$ cat config.mk
export PLATFORM = ihp-sg13g2
export DESIGN_NAME = reg_bus_arbiter_flat
export DESIGN_NICKNAME = d
export VERILOG_FILES = /design/src/rtl/reg_bus_if.sv /design/src/rtl/reg_bus_arbiter.sv /design/src/flat_wrapper.sv
export SDC_FILE = /design/constraint.sdc
export NUM_CORES = 1
export LEC_CHECK = 0
export BUFFER_PORTS_ARGS = -buffer_cell sg13g2_buf_1
export CAP_MARGIN = 10
export CORE_MARGIN = 25
export CORE_UTILIZATION = 49
export DETAILED_ROUTE_END_ITERATION = 12
export PLACE_DENSITY = 0.79
export RECOVER_POWER = 50
export SETUP_SLACK_MARGIN = 0.3
export SLEW_MARGIN = 10
export SYNTH_ARGS = -nofsm -noshare
export SYNTH_HDL_FRONTEND = slang
export SYNTH_SLANG_ARGS = --single-unit
$ cat constraint.sdc
create_clock -name clk -period 1.37 [get_ports clk]
set_input_delay 0.137 -clock clk [delete_from_list [all_inputs] [get_ports clk]]
set_output_delay 0.137 -clock clk [all_outputs]
set_load 0.02 [all_outputs]
$ cat src/rtl/reg_bus_if.sv
// Register-bus arbiter signal bundle: two requesting masters and one shared
// register port.
//
// Handshake: a master raises mN_req with we/addr/wdata/wstrb stable and keeps it
// high until it sees mN_done.  mN_done is a one-cycle pulse.  rdata and err are
// valid from that pulse onward.  The master drops req in its done cycle.  The
// shared port is strobe based: t_wen or t_ren is high for one cycle.  During that
// cycle the register file answers combinationally on t_rdata / t_error.
interface reg_bus_if #(
    parameter int DATA_WIDTH     = 32,
    parameter int REG_ADDR_WIDTH = 4
);
    localparam int STRB_WIDTH = DATA_WIDTH / 8;

    logic                      m0_req;
    logic                      m0_we;
    logic [REG_ADDR_WIDTH-1:0] m0_addr;
    logic [DATA_WIDTH-1:0]     m0_wdata;
    logic [STRB_WIDTH-1:0]     m0_wstrb;
    logic                      m0_done;
    logic [DATA_WIDTH-1:0]     m0_rdata;
    logic                      m0_err;

    logic                      m1_req;
    logic                      m1_we;
    logic [REG_ADDR_WIDTH-1:0] m1_addr;
    logic [DATA_WIDTH-1:0]     m1_wdata;
    logic [STRB_WIDTH-1:0]     m1_wstrb;
    logic                      m1_done;
    logic [DATA_WIDTH-1:0]     m1_rdata;
    logic                      m1_err;

    logic [REG_ADDR_WIDTH-1:0] t_addr;
    logic [DATA_WIDTH-1:0]     t_wdata;
    logic [STRB_WIDTH-1:0]     t_wstrb;
    logic                      t_wen;
    logic                      t_ren;
    logic [DATA_WIDTH-1:0]     t_rdata;
    logic                      t_error;

    // Arbiter side.
    modport slave (
        input  m0_req, m0_we, m0_addr, m0_wdata, m0_wstrb,
        output m0_done, m0_rdata, m0_err,
        input  m1_req, m1_we, m1_addr, m1_wdata, m1_wstrb,
        output m1_done, m1_rdata, m1_err,
        output t_addr, t_wdata, t_wstrb, t_wen, t_ren,
        input  t_rdata, t_error
    );

    // Environment side: the masters plus the register file.
    modport master (
        output m0_req, m0_we, m0_addr, m0_wdata, m0_wstrb,
        input  m0_done, m0_rdata, m0_err,
        output m1_req, m1_we, m1_addr, m1_wdata, m1_wstrb,
        input  m1_done, m1_rdata, m1_err,
        input  t_addr, t_wdata, t_wstrb, t_wen, t_ren,
        output t_rdata, t_error
    );
endinterface

$ cat src/rtl/reg_bus_arbiter.sv
// Two-master round-robin arbiter onto a single-cycle register port.
// Each access runs IDLE -> ACCESS -> DONE, so peak throughput is one access
// every three cycles.
module reg_bus_arbiter #(
    parameter int DATA_WIDTH     = 32,
    parameter int REG_ADDR_WIDTH = 4
) (
    input  logic       clk,
    input  logic       rst_n,
    reg_bus_if.slave   bus,
    output logic [1:0] dbg_state
);
    localparam int STRB_WIDTH = DATA_WIDTH / 8;

    localparam logic [1:0] IDLE   = 2'd0;
    localparam logic [1:0] ACCESS = 2'd1;
    localparam logic [1:0] DONE   = 2'd2;

    logic [1:0]                state;
    logic [1:0]                state_nxt;
    logic                      last_gnt;   // port granted most recently
    logic                      cur;        // port owning the current access
    logic                      lat_we;
    logic [REG_ADDR_WIDTH-1:0] lat_addr;
    logic [DATA_WIDTH-1:0]     lat_wdata;
    logic [STRB_WIDTH-1:0]     lat_wstrb;
    logic [DATA_WIDTH-1:0]     rdata0_q;
    logic [DATA_WIDTH-1:0]     rdata1_q;
    logic                      err0_q;
    logic                      err1_q;
    logic                      any_req;
    logic                      pick1;

    // Winner selection: a lone requester wins; on a tie, the port not granted last wins.
    always_comb begin
        any_req = bus.m0_req | bus.m1_req;
        pick1   = bus.m1_req & (~bus.m0_req | ~last_gnt);
    end

    // Next-state logic: exactly one step per cycle, and IDLE waits for a request.
    always_comb begin
        state_nxt = state;
        case (state)
            IDLE:    if (any_req) state_nxt = ACCESS;
            ACCESS:  state_nxt = DONE;
            DONE:    state_nxt = IDLE;
            default: state_nxt = IDLE;
        endcase
    end

    // State register.
    always_ff @(posedge clk or negedge rst_n) begin
        if (!rst_n) state <= IDLE;
        else        state <= state_nxt;
    end

    // Take a grant in IDLE: remember the owner and latch its request fields.
    always_ff @(posedge clk or negedge rst_n) begin
        if (!rst_n) begin
            last_gnt  <= 1'b1;
            cur       <= 1'b0;
            lat_we    <= 1'b0;
            lat_addr  <= '0;
            lat_wdata <= '0;
            lat_wstrb <= '0;
        end else if (state == IDLE && any_req) begin
            last_gnt  <= pick1;
            cur       <= pick1;
            lat_we    <= pick1 ? bus.m1_we    : bus.m0_we;
            lat_addr  <= pick1 ? bus.m1_addr  : bus.m0_addr;
            lat_wdata <= pick1 ? bus.m1_wdata : bus.m0_wdata;
            lat_wstrb <= pick1 ? bus.m1_wstrb : bus.m0_wstrb;
        end
    end

    // Capture the register-file response at the end of ACCESS.
    // Read data is captured only on reads; the error flag is captured on every access.
    always_ff @(posedge clk or negedge rst_n) begin
        if (!rst_n) begin
            rdata0_q <= '0;
            rdata1_q <= '0;
            err0_q   <= 1'b0;
            err1_q   <= 1'b0;
        end else if (state == ACCESS) begin
            if (cur) begin
                err1_q <= bus.t_error;
                if (!lat_we) rdata1_q <= bus.t_rdata;
            end else begin
                err0_q <= bus.t_error;
                if (!lat_we) rdata0_q <= bus.t_rdata;
            end
        end
    end

    // Outputs: the strobes and done are decoded from state.
    // Because of that, an asynchronous reset drops them at once.
    always_comb begin
        bus.t_addr   = lat_addr;
        bus.t_wdata  = lat_wdata;
        bus.t_wstrb  = lat_wstrb;
        bus.t_wen    = (state == ACCESS) &  lat_we;
        bus.t_ren    = (state == ACCESS) & ~lat_we;
        bus.m0_done  = (state == DONE) & ~cur;
        bus.m1_done  = (state == DONE) &  cur;
        bus.m0_rdata = rdata0_q;
        bus.m1_rdata = rdata1_q;
        bus.m0_err   = err0_q;
        bus.m1_err   = err1_q;
        dbg_state    = state;
    end
endmodule

$ cat src/flat_wrapper.sv
// flat-port wrapper written by rule: the top's interface ports become plain ports
module reg_bus_arbiter_flat 
#(
    parameter int DATA_WIDTH     = 32,
    parameter int REG_ADDR_WIDTH = 4
)
  (clk, rst_n, dbg_state, bus_m0_req, bus_m0_we, bus_m0_addr, bus_m0_wdata, bus_m0_wstrb, bus_m0_done, bus_m0_rdata, bus_m0_err, bus_m1_req, bus_m1_we, bus_m1_addr, bus_m1_wdata, bus_m1_wstrb, bus_m1_done, bus_m1_rdata, bus_m1_err, bus_t_addr, bus_t_wdata, bus_t_wstrb, bus_t_wen, bus_t_ren, bus_t_rdata, bus_t_error);
  reg_bus_if #(.DATA_WIDTH(DATA_WIDTH), .REG_ADDR_WIDTH(REG_ADDR_WIDTH)) bus_i ();
  input  logic clk;
  input  logic rst_n;
  output logic [1:0] dbg_state;
  input wire logic [$bits(bus_i.m0_req)-1:0] bus_m0_req;
  input wire logic [$bits(bus_i.m0_we)-1:0] bus_m0_we;
  input wire logic [$bits(bus_i.m0_addr)-1:0] bus_m0_addr;
  input wire logic [$bits(bus_i.m0_wdata)-1:0] bus_m0_wdata;
  input wire logic [$bits(bus_i.m0_wstrb)-1:0] bus_m0_wstrb;
  output wire logic [$bits(bus_i.m0_done)-1:0] bus_m0_done;
  output wire logic [$bits(bus_i.m0_rdata)-1:0] bus_m0_rdata;
  output wire logic [$bits(bus_i.m0_err)-1:0] bus_m0_err;
  input wire logic [$bits(bus_i.m1_req)-1:0] bus_m1_req;
  input wire logic [$bits(bus_i.m1_we)-1:0] bus_m1_we;
  input wire logic [$bits(bus_i.m1_addr)-1:0] bus_m1_addr;
  input wire logic [$bits(bus_i.m1_wdata)-1:0] bus_m1_wdata;
  input wire logic [$bits(bus_i.m1_wstrb)-1:0] bus_m1_wstrb;
  output wire logic [$bits(bus_i.m1_done)-1:0] bus_m1_done;
  output wire logic [$bits(bus_i.m1_rdata)-1:0] bus_m1_rdata;
  output wire logic [$bits(bus_i.m1_err)-1:0] bus_m1_err;
  output wire logic [$bits(bus_i.t_addr)-1:0] bus_t_addr;
  output wire logic [$bits(bus_i.t_wdata)-1:0] bus_t_wdata;
  output wire logic [$bits(bus_i.t_wstrb)-1:0] bus_t_wstrb;
  output wire logic [$bits(bus_i.t_wen)-1:0] bus_t_wen;
  output wire logic [$bits(bus_i.t_ren)-1:0] bus_t_ren;
  input wire logic [$bits(bus_i.t_rdata)-1:0] bus_t_rdata;
  input wire logic [$bits(bus_i.t_error)-1:0] bus_t_error;
  assign bus_i.m0_req = bus_m0_req;
  assign bus_i.m0_we = bus_m0_we;
  assign bus_i.m0_addr = bus_m0_addr;
  assign bus_i.m0_wdata = bus_m0_wdata;
  assign bus_i.m0_wstrb = bus_m0_wstrb;
  assign bus_m0_done = bus_i.m0_done;
  assign bus_m0_rdata = bus_i.m0_rdata;
  assign bus_m0_err = bus_i.m0_err;
  assign bus_i.m1_req = bus_m1_req;
  assign bus_i.m1_we = bus_m1_we;
  assign bus_i.m1_addr = bus_m1_addr;
  assign bus_i.m1_wdata = bus_m1_wdata;
  assign bus_i.m1_wstrb = bus_m1_wstrb;
  assign bus_m1_done = bus_i.m1_done;
  assign bus_m1_rdata = bus_i.m1_rdata;
  assign bus_m1_err = bus_i.m1_err;
  assign bus_t_addr = bus_i.t_addr;
  assign bus_t_wdata = bus_i.t_wdata;
  assign bus_t_wstrb = bus_i.t_wstrb;
  assign bus_t_wen = bus_i.t_wen;
  assign bus_t_ren = bus_i.t_ren;
  assign bus_i.t_rdata = bus_t_rdata;
  assign bus_i.t_error = bus_t_error;
  reg_bus_arbiter #(.DATA_WIDTH(DATA_WIDTH), .REG_ADDR_WIDTH(REG_ADDR_WIDTH)) u_core (.clk(clk), .rst_n(rst_n), .bus(bus_i), .dbg_state(dbg_state));
endmodule
==> out/qor.csv, run 1 <==
stage,metric,value,unit
run_status,status,"complete, but fails checks",
finish,mostFrequentLayoutCells,"buf_1 (292), dfrbpq_1 (109), dlygate4sd3_1 (100), nand4_1 (82), mux2_1 (66)",
flow_run,maxCapViolCount,0,
yosys,synth_area_leader_cell,dfrbpq_1,
clock_network,clock_latency,0.34,ns
sta,finalSetupViolCount,0,
finish,finalNetCount,932,
finish,final_common_cell,buf_1,
yosys,netlist.area_leader.share,0.613,
worst_setup_path,max_stage_delay,0.21,ns
die,taps,0,
worst_setup_path,start_kind,flop,
sta,tns,0,ns
route,dr_wl_metal4,1800,µm
sta,worst_pin_slew,0.348,ns
yosys,syn-cell-area,8870,µm²
sta,drv_fanout,1,
clock_network,cts_buffers,17,
yosys,ys_ff_latch,111,
finish,area_growth_syn_to_layout,47.9,%
route,drt-metal2-wl,14100,µm
yosys,seq_area_frac_synth,0.613,
die,fp-row-count,35,
die,die-area,34100,µm²
global_route,grt_overflow_total,0,
sta,whs,0.00708,ns
clock_network,root_buffer,buf_4,
clock_network,tritoncts,built,
sta,skew,0.00705,ns
route,dr.pass1.iters,4,
clock_network,cts.htree.levels,4,
route,drc,0,
finish,fillers,674,
yosys,synth_area_per_cell,21.7,µm²
sta,fmax,885,MHz
worst_setup_path,cp.arrival,0.99,ns
global_route,grt_usage,0.107,
yosys,synthTopCellsByArea,"dfrbpq_1 (61%), mux2_1 (14%), nand4_1 (10%), nand3_1 (4.4%), o21ai_1 (4.4%)",
die,die_w,185,µm
yosys,syn_inst,408,
place,place_area,11000,µm²
die,die_y,185,µm
clock_network,clkSlewWorstSetupHoldPaths,0.04,ns
sta,slew_viol_final,0,
worst_setup_path,cp_data_required_time,1.23,ns
worst_setup_path,crit_slowest_cell,dfrbpq_1,
sta,finalCriticalPeriod,1.13,ns
place,portBuffers,230,
die,core_area,17700,µm²
route,avgViaCountPerCell,6.38,
finish,n_antenna_cell,0,
clock_network,cts.sinks,111,
route,drt_iter0_drc,456,
global_route,grt_pass1_vias,5230,
finish,drive_gt1_frac,0.0764,
global_route,grt_start_max_net_pins,17,
sta,hold_violations,0,
die,ios,231,
run_status,failed_checks,max-fanout violations,
power,p_leak,415,nW
global_route,antenna_found_initial,0,
route,wl_per_cell,35.5,µm
route,vias,5180,
sta,rsz0062_at_grt,true,
worst_setup_path,path_max_fanout,5,
finish,fin_area,13100,µm²
route,ant_nets,0,
sta,slew_headroom,0.861,
worst_setup_path,path_cells,"nand2b_1, inv_1, and2_2, buf_8",
power,finalPower,13.9,mW
hold_path,hp-class,in2reg,
power,vdd_drop_max,9.76,mV
global_route,grt_first_pass_wirelength,40200,µm
yosys,synth_fp_nets,527,
route,drt_wl_total,28800,µm
power,p_per_area,1060,nW/µm²
yosys,ys_types,20,
worst_setup_path,cp-end-kind,primary output,
worst_setup_path,criticalPathCategory,reg2out,
route,top_layer_used,Metal5,
place,routabilityCongestion,0.611,
sta,fin_crit_sh,0.825,
place,hpwlAfterDp,20100,µm
die,start_util,0.501,
clock_network,cts_max_path_buffers,2,
route,wl_metal3,12900,µm
yosys,synth_warnings,1,
==> power by group <==
group | internal [mW] | switching (mW)
logic | 2.16 | 2.88
registers | 6.61 | 0.627
clock network | 0.884 | 0.740
total | 9.66 | 4.25
==> synth_stat cells <==
master    instances
buf_1            34
nand2b_1          1
or2_1             1
inv_2             1
nor3_1            2
nand2_1           2
nand2b_2          1
buf_2             4
nor2_1            5
o21ai_1          43
nand4_1          82
buf_4             3
nand3_1          43
buf_8             3
mux2_1           66
inv_1             3
and2_1            1
nand3b_1          1
dfrbpq_1        111
nor3_2            1
==> registers in the layout, indices dropped and copies added (netlist names) <==
signal and count:
u_core.bus.m0_rdata 32, u_core.bus.m1_rdata 32, u_core.bus.t_wdata 32, u_core.bus.t_addr 4, u_core.bus.t_wstrb 4, u_core.dbg_state 2
u_core.bus.m0_err 1, u_core.bus.m1_err 1, u_core.cur 1, u_core.last_gnt 1, u_core.lat_we 1
==> area by class of cell <==
type | count | area (µm²) | share of cell area
sequential | 111 | 5440 | 0.415
timing repair buffer | 430 | 4240 | 0.323
multi-input combinational | 249 | 3020 | 0.230
clock buffer | 17 | 392 | 0.0299
inverter | 4 | 23.6 | 0.00180
clock inverter | 1 | 5.44 | 0.000415
==> per-layer routing <==
layer   vias up  global-route usage
Metal1     2427                   -
Metal2     2472               0.264
Metal3      279               0.168
Metal4        2             0.00954
Metal5        -                   0
==> metrics by stage <==
stage / cells / util / worst slack (ns)
2_1_floorplan: 408 / - / 0.332
3_3_place_gp: 687 / 0.619 / 0.218
3_5_place_dp: 687 / 0.619 / 0.152
4_1_cts: 797 / 0.726 / 0.271
5_1_grt: 812 / 0.740 / 0.150
6_report: 812 / 0.740 / 0.240
==> timing repair <==
action	CTS	global route
hold endpoints to repair	67	17
hold buffers	86	14
resized for setup	11	29
setup buffers	6	1
pin swaps	1	9
setup endpoints to repair	94	100
==> path summary, 6_finish.rpt <==
kind | startpoint | end | slack, ns | depth (start not counted)
setup / recovery | u_core.dbg_state[1]$_DFFE_PN0P_ | bus_t_wen | 0.24 | 4
hold / removal | bus_m1_wdata[31] | u_core.bus.t_wdata[31]$_DFFE_PN0P_ | 0.007 | 3
setup reg to reg | u_core.dbg_state[1]$_DFFE_PN0P_ | u_core.bus.m0_rdata[24]$_DFFE_PN0P_ | 0.26 | 6
hold reg to reg | u_core.last_gnt$_DFFE_PN1P_ | u_core.last_gnt$_DFFE_PN1P_ | 0.31 | 2
max in group asynchronous | rst_n | u_core.bus.m1_rdata[7]$_DFFE_PN0P_ | 0.72 | 3
min in group asynchronous | rst_n | u_core.bus.t_wdata[5]$_DFFE_PN0P_ | 0.26 | 2
==> cell families after synthesis <==
group | after synthesis | share of synthesized area
buffers and inverters | 48 | 0.0475
muxes | 66 | 0.135
AOI/OAI and AO/OA | 43 | 0.0440
and+or+nand+nor | 140 | 0.160
DFF | 111 | 0.613
==> critical path, delay by kind of cell (launching register included) <==
kind,cells,cell delay [ns]
buffers and inverters,2,0.16
DFF,1,0.21
and+or+nand+nor,2,0.27
No activity file was read; power rests on OpenSTA's default activity.
==> run 2, diff against run 1 <==
--- a/config.mk
+++ b/config.mk
@@ -8,9 +8,9 @@
 export BUFFER_PORTS_ARGS = -buffer_cell sg13g2_buf_1
 export CAP_MARGIN = 10
 export CORE_MARGIN = 25
-export CORE_UTILIZATION = 49
+export CORE_UTILIZATION = 44
 export DETAILED_ROUTE_END_ITERATION = 12
-export PLACE_DENSITY = 0.79
+export PLACE_DENSITY = 0.75
 export RECOVER_POWER = 50
 export SETUP_SLACK_MARGIN = 0.3
 export SLEW_MARGIN = 10
==> constraint.sdc (replaced) <==
create_clock -name clk -period 1 [get_ports clk]
set_input_delay 0.1 -clock clk [delete_from_list [all_inputs] [get_ports clk]]
set_output_delay 0.1 -clock clk [all_outputs]
set_load 0.02 [all_outputs]
==> run 2 against run 1 <==
  * Clock-buffer cell count is 14 higher
  * Core utilization is 5.0 points higher
  * Die area is 8.2% higher
  * Largest power group is now combinational cells
  * Clock power is 140% higher
  * Via count is 4.2% higher
  * Routed wire length is 14% higher
  * Clock skew hardly changed
  * The flow still finishes with violations (max-fanout violations)
  * Largest cell class is now buffers
  * Design area is 19% higher
  * Non-clock buffer count is 2 lower
  * Total power is 93% higher
  * Worst hold slack worse by 0.0045 ns
==> out/qor.csv, run 2 (synthesis results as in run 1) <==
stage,metric,value,unit,change
run_status,status,"complete, but fails checks",,unchanged
run_status,failed_checks,max-fanout violations,,unchanged
clock_network,tritoncts,built,,unchanged
global_route,busiest_layer,Metal2,,unchanged
worst_setup_path,cp-end-kind,flop,,was primary output
clock_network,cts_max_path_buffers,2,,unchanged
finish,mostFrequentLayoutCells,"buf_1 (234), buf_8 (135), dfrbpq_2 (103), nand4_1 (82), mux2_1 (66)",,"was buf_1 (292), dfrbpq_1 (109), dlygate4sd3_1 (100), nand4_1 (82), mux2_1 (66)"
clock_network,clock_latency,0.29,ns,was 0.34 ns
global_route,grt_start_max_net_pins,17,,unchanged
clock_network,cts.htree.levels,4,,unchanged
finish,final_cell_count_no_fill,824,,was 812
sta,slew_viol_final,0,,unchanged
die,die-area,36900,µm²,"was 34,100 µm²"
clock_network,cts.sinks,111,,unchanged
route,dr.pass1.iters,5,,was 4
finish,register_area,5620,µm²,was 5440 µm²
route,avgViaCountPerCell,6.55,,was 6.38
place,routabilityCongestion,0.613,,was 0.611
die,die_y,192,µm,was 185 µm
sta,slew_headroom,0.892,,was 0.861
worst_setup_path,crit_slowest_cell,dfrbpq_2,,was dfrbpq_1
sta,fin_crit_sh,0.997,,
global_route,use_metal3,0.172,,was 0.168
worst_setup_path,path_max_fanout,7,,was 5
sta,finalCriticalPeriod,0.997,ns,
sta,setup_ws,0.00328,ns,was 0.240 ns
route,drc,0,,unchanged
power,vdd_drop_max,21.0,mV,was 9.76 mV
worst_setup_path,max_stage_delay,0.20,ns,was 0.21 ns
finish,fin_area,15600,µm²,"was 13,100 µm²"
place,dpl.cell_count,694,,was 687
hold_path,hp-class,in2reg,,unchanged
sta,skew,0.00707,ns,was 0.00705 ns
sta,fmax,1000,MHz,
global_route,grt_overflow_total,0,,unchanged
route,wl_per_cell,39.9,µm,was 35.5 µm
route,ant_nets,0,,unchanged
die,die_w,192,µm,was 185 µm
die,core_area,19700,µm²,"was 17,700 µm²"
worst_setup_path,start_kind,flop,,unchanged
worst_setup_path,path_cells,"nand2b_2, inv_2, nand3b_1, buf_8, buf_16, mux2_1",,"was nand2b_1, inv_1, and2_2, buf_8"
worst_setup_path,cp_data_required_time,1.17,ns,was 1.23 ns
worst_setup_path,path_buf_inv,3,,was 2
finish,multi_input_area,3040,µm²,was 3020 µm²
finish,final_common_cell,buf_1,,unchanged
clock_network,root_buffer,buf_8,,was buf_4
die,taps,0,,unchanged
place,portBuffers,230,,unchanged
global_route,grt_usage,0.108,,was 0.107
clock_network,clkSlewWorstSetupHoldPaths,0.03,ns,was 0.04 ns
flow_run,maxCapViolCount,0,,unchanged
die,ios,231,,unchanged
sta,hold_violations,0,,unchanged
sta,finalSetupViolCount,0,,unchanged
global_route,antenna_found_initial,0,,unchanged
finish,finalNetCount,930,,was 932
finish,final_core_util,0.791,,was 0.740
power,p_per_area,1720,nW/µm²,was 1060 nW/µm²
hold_path,min_path_cells,3,,unchanged
clock_network,cts_buffers,17,,unchanged
sta,rsz0062_at_grt,true,,unchanged
global_route,gr-usage-metal4,0.00329,,was 0.00954
global_route,grt_pass1_vias,5303,,"was 5,230"
power,p_leak,480,nW,was 415 nW
worst_setup_path,reg2regPathDepth,6,,unchanged
worst_setup_path,criticalPathCategory,reg2reg,,was reg2out
finish,area_growth_syn_to_layout,76.0,%,was 47.9%
place,hpwlAfterDp,20400,µm,"was 20,100 µm"
route,drt_wl_total,32900,µm,"was 28,800 µm"
die,start_util,0.449,,was 0.501
die,fp-row-count,37,,was 35
sta,worst_pin_slew,0.270,ns,was 0.348 ns
route,vias,5395,,"was 5,180"
finish,drive_gt1_frac,0.369,,was 0.0764
worst_setup_path,cp_top_family,buffers and inverters,,was simple AND/OR/NAND/NOR gates
finish,fillers,612,,was 674
place,pre_cts_ws,-0.00685,ns,was 0.152 ns
place,place_area,11400,µm²,"was 11,000 µm²"
route,drt_iter0_drc,561,,was 456
global_route,metal2_usage,0.267,,was 0.264
sta,drv_fanout,1,,unchanged
worst_setup_path,cp.arrival,1.16,ns,was 0.99 ns
global_route,grt_first_pass_wirelength,43300,µm,"was 40,200 µm"
finish,n_antenna_cell,0,,unchanged
worst_setup_path,cp.depth,6,,was 4
## run 2: changes by cell type in the layout (fill, tap and decap cells not counted), moves of 26 or more
cell           before  now
buf_16              0   26
dfrbpq_1          109    8
dlygate4sd3_1     100   35
buf_1             292  234
dfrbpq_2            2  103
buf_8              22  135
## run 2: where the power goes
group	total (mW)	internal, mW	switching [mW]
sequential	10.9	9.46	1.40
combinational	12.1	7.38	4.71
clock	3.94	2.55	1.38
## run 2: layout make-up
| class | count | area share |
|---|---|---|
| timing repair buffer | 428 | 0.389 |
| multi-input combinational | 249 | 0.194 |
| clock inverter | 1 | 0.000349 |
| inverter | 4 | 0.00163 |
| clock buffer | 31 | 0.0545 |
| sequential | 111 | 0.360 |
## run 2: final timing paths
path | end | slack [ns] | startpoint
worst max-delay path | u_core.bus.m1_rdata[29]$_DFFE_PN0P_ | 0.003 | u_core.dbg_state[1]$_DFFE_PN0P_
worst min-delay path | u_core.bus.t_wdata[16]$_DFFE_PN0P_ | 0.003 | bus_m0_wdata[16]
worst max register to register | u_core.bus.m1_rdata[29]$_DFFE_PN0P_ | 0.003 | u_core.dbg_state[1]$_DFFE_PN0P_
worst min register to register | u_core.last_gnt$_DFFE_PN1P_ | 0.32 | u_core.last_gnt$_DFFE_PN1P_
max in group asynchronous | u_core.bus.m0_rdata[2]$_DFFE_PN0P_ | 0.11 | rst_n
min in group asynchronous | u_core.bus.t_wdata[5]$_DFFE_PN0P_ | 0.07 | rst_n
## run 2: stage by stage
stage / hold WS (ns) / total power, mW / setup TNS, ns
after CTS: 0.0000412 / 24.9 / 0
after global routing: -0.00432 / 27.8 / -0.303
final: 0.00253 / 26.9 / 0
after floorplan: 0.197 / 13.9 / -0.420
after global placement: 0.282 / 16.6 / 0
after detailed placement: 0.284 / 16.8 / -0.00685
## run 2: repair_timing
action,CTS,global route
setup buffers,20,43
pin swaps,88,37
resized for setup,337,62
setup endpoints to repair,221,199
hold buffers,32,3
hold endpoints to repair,39,3
## run 2: per-layer routing
layer / routed length, µm / vias up / share of wire
Metal5: 10 / - / 0.00030
Metal4: 1830 / 4 / 0.056
Metal3: 14700 / 286 / 0.45
Metal2: 16300 / 2659 / 0.50
Metal1: - / 2446 / -
## run 2: worst register-to-register path: stages, from the launching register on
cell and delay [ns]:
dfrbpq_2 0.20, nand2b_2 0.13, inv_2 0.05, nand3b_1 0.12, buf_8 0.14, buf_16 0.10
mux2_1 0.15
==> run 3, diff against run 2 <==
--- a/config.mk
+++ b/config.mk
@@ -8,9 +8,10 @@
 export BUFFER_PORTS_ARGS = -buffer_cell sg13g2_buf_1
 export CAP_MARGIN = 10
 export CORE_MARGIN = 25
-export CORE_UTILIZATION = 44
+export CORE_UTILIZATION = 45
+export CTS_BUF_LIST = sg13g2_buf_2
 export DETAILED_ROUTE_END_ITERATION = 12
-export PLACE_DENSITY = 0.75
+export PLACE_DENSITY = 0.76
 export RECOVER_POWER = 50
 export SETUP_SLACK_MARGIN = 0.3
 export SLEW_MARGIN = 10
==> run 3 against run 2 <==
  * The flow finishes with violations (max-fanout violations, negative setup slack)
  * Clock power fell by 57%
  * Worst setup slack got worse by 0.24 ns
  * Final cell count rose by 19%
  * Critical path type unchanged
  * Largest power group unchanged
==> out/qor.csv, run 3 (synthesis results as in run 1) <==
stage,metric,value,unit,change
die,die_w,190,µm,was 192 µm
sta,setup_ws,-0.233,ns,was 0.00328 ns
worst_setup_path,reg2reg_slack,-0.23,ns,was 0.003 ns
route,wl_metal3,17700,µm,"was 14,700 µm"
worst_setup_path,r2r-end,u_core.bus.t_wdata[11]$_DFFE_PN0P_,,was u_core.bus.m1_rdata[29]$_DFFE_PN0P_
route,vias,6635,,"was 5,395"
clock_network,cts.htree.levels,4,,unchanged
worst_setup_path,cp.arrival,1.48,ns,was 1.16 ns
worst_setup_path,reg2regPathDepth,8,,was 6
run_status,status,"complete, but fails checks",,unchanged
route,dr.pass1.iters,5,,unchanged
die,start_util,0.467,,was 0.449
route,dr_wl_metal4,4670,µm,was 1830 µm
sta,rsz0062_at_grt,true,,unchanged
sta,slew_viol_final,0,,unchanged
place,hpwlAfterDp,20800,µm,"was 20,400 µm"
route,drt_wl_total,42800,µm,"was 32,900 µm"
place,dpl.cell_count,693,,was 694
clock_network,root_buffer,buf_2,,was buf_8
clock_network,clkSlewWorstSetupHoldPaths,0.10,ns,was 0.03 ns
finish,drive_gt1_frac,0.335,,was 0.369
worst_setup_path,path_cells,"buf_4, buf_8, buf_8, or2_2, buf_8, buf_16, o21ai_1, nand3_1",,"was nand2b_2, inv_2, nand3b_1, buf_8, buf_16, mux2_1"
finish,final_cell_count_no_fill,981,,was 824
clock_network,cts_max_path_buffers,2,,unchanged
sta,whs,0.0957,ns,was 0.00253 ns
finish,fin_area,17200,µm²,"was 15,600 µm²"
sta,hold_violations,0,,unchanged
clock_network,clock_latency,0.38,ns,was 0.29 ns
sta,tns,-12.07,ns,was 0 ns
worst_setup_path,start_kind,flop,,unchanged
worst_setup_path,max_stage_delay,0.22,ns,was 0.20 ns
route,drc,0,,unchanged
power,vdd_drop_max,20.1,mV,was 21.0 mV
finish,finalNetCount,1087,,was 930
hold_path,hp-class,in2async,,was in2reg
worst_setup_path,r2r_start,u_core.dbg_state[1]$_DFFE_PN0P_,,unchanged
run_status,failed_checks,"max-fanout violations, negative setup slack",,was max-fanout violations
sta,worst_pin_slew,0.271,ns,was 0.270 ns
sta,fin_crit_sh,1.23,,was 0.997
flow_run,maxCapViolCount,0,,unchanged
sta,drv_fanout,1,,unchanged
finish,n_antenna_cell,0,,unchanged
worst_setup_path,path_max_fanout,8,,was 7
die,fp-row-count,36,,was 37
worst_setup_path,cp_top_family,buffers and inverters,,unchanged
clock_network,cts.sinks,111,,unchanged
die,die-area,36200,µm²,"was 36,900 µm²"
global_route,grt_start_max_net_pins,17,,unchanged
worst_setup_path,crit_slowest_cell,dfrbpq_2,,unchanged
place,routabilityCongestion,0.623,,was 0.613
sta,slew_headroom,0.892,,about the same
route,ant_nets,0,,unchanged
worst_setup_path,cp-end-kind,flop,,unchanged
sta,finalCriticalPeriod,1.23,ns,was 0.997 ns
global_route,antenna_found_initial,0,,unchanged
global_route,grt_pass1_vias,6390,,"was 5,303"
die,die_y,190,µm,was 192 µm
power,p_per_area,1550,nW/µm²,was 1720 nW/µm²
finish,fillers,417,,was 612
sta,skew,0.0195,ns,was 0.00707 ns
global_route,grt_overflow_total,0,,unchanged
place,place_area,11300,µm²,"was 11,400 µm²"
sta,finalSetupViolCount,112,,was 0
worst_setup_path,cp_data_required_time,1.24,ns,was 1.17 ns
route,drt-metal2-wl,20400,µm,"was 16,300 µm"
power,p_leak,367,nW,was 480 nW
finish,mostFrequentLayoutCells,"buf_1 (288), buf_8 (136), dlygate4sd3_1 (116), dfrbpq_2 (105), nand4_1 (82)",,"was buf_1 (234), buf_8 (135), dfrbpq_2 (103), nand4_1 (82), mux2_1 (66)"
route,drt_iter0_drc,727,,was 561
die,ios,231,,unchanged
place,portBuffers,230,,unchanged
global_route,grt_first_pass_wirelength,55200,µm,"was 43,300 µm"
sta,fmax,811,MHz,was 1000 MHz
clock_network,tritoncts,built,,unchanged
die,core_area,19000,µm²,"was 19,700 µm²"
finish,final_common_cell,buf_1,,unchanged
route,avgViaCountPerCell,6.76,,was 6.55
global_route,grt_usage,0.141,,was 0.108
worst_setup_path,path_buf_inv,5,,was 3
worst_setup_path,criticalPathCategory,reg2reg,,unchanged
worst_setup_path,crit_top_cell,buf_8,,
route,wl_per_cell,43.6,µm,was 39.9 µm
clock_network,cts_buffers,17,,unchanged
finish,area_growth_syn_to_layout,93.7,%,was 76.0%
die,taps,0,,unchanged
## run 3: layout make-up
cell class                      instances  area (µm²)  area share
Clock buffer                           31         281      0.0164
Clock inverter                          1        5.44    0.000317
Inverter                                4        30.8     0.00180
Multi-Input combinational cell        249        3040       0.177
Sequential cell                       111        5630       0.328
Timing Repair Buffer                  585        8190       0.477
## run 3: how the worst max path moves through the flow
stage,start,to,cells past startpoint
finish,u_core.dbg_state[1]$_DFFE_PN0P_,u_core.bus.t_wdata[11]$_DFFE_PN0P_,8
global route,u_core.dbg_state[1]$_DFFE_PN0P_,u_core.bus.t_addr[0]$_DFFE_PN0P_,8
CTS,u_core.dbg_state[1]$_DFFE_PN0P_,bus_t_wen,5
detailed placement,u_core.dbg_state[1]$_DFFE_PN0P_,u_core.bus.t_wdata[14]$_DFFE_PN0P_,6
global placement,u_core.dbg_state[1]$_DFFE_PN0P_,u_core.bus.t_wdata[6]$_DFFE_PN0P_,6
floorplan,u_core.dbg_state[1]$_DFFE_PN0P_,u_core.bus.m0_rdata[10]$_DFFE_PN0P_,4
## run 3: metal layers
| metal | global-route usage | part of all wire |
|---|---|---|
| Metal5 | 0 | 0.00061 |
| Metal4 | 0.0274 | 0.11 |
| Metal3 | 0.203 | 0.41 |
| Metal2 | 0.355 | 0.48 |
## run 3: what timing repair did
action                                 4_1_cts  5_1_grt
hold buffers                               115        1
setup endpoints to repair                  222      222
pin swaps                                   14      105
endpoints found under the hold margin      107        1
setup buffers                              101       39
resized for setup                          379       46
## run 3: metrics by stage
stage                     setup WS (ns)  total power, mW   util
after floorplan                 -0.0140             13.9      -
after global placement           0.0108             16.4  0.593
after detailed placement        -0.0238             16.6  0.593
after CTS                       -0.0964             23.8  0.870
after global routing             -0.264             27.4  0.904
final                            -0.233             26.6  0.904
## run 3: where the power goes
| part | internal, mW | total (mW) | switching [mW] |
|---|---|---|---|
| logic | 8.44 | 14.1 | 5.68 |
| registers | 9.34 | 10.8 | 1.41 |
| clock network | 0.602 | 1.70 | 1.10 |
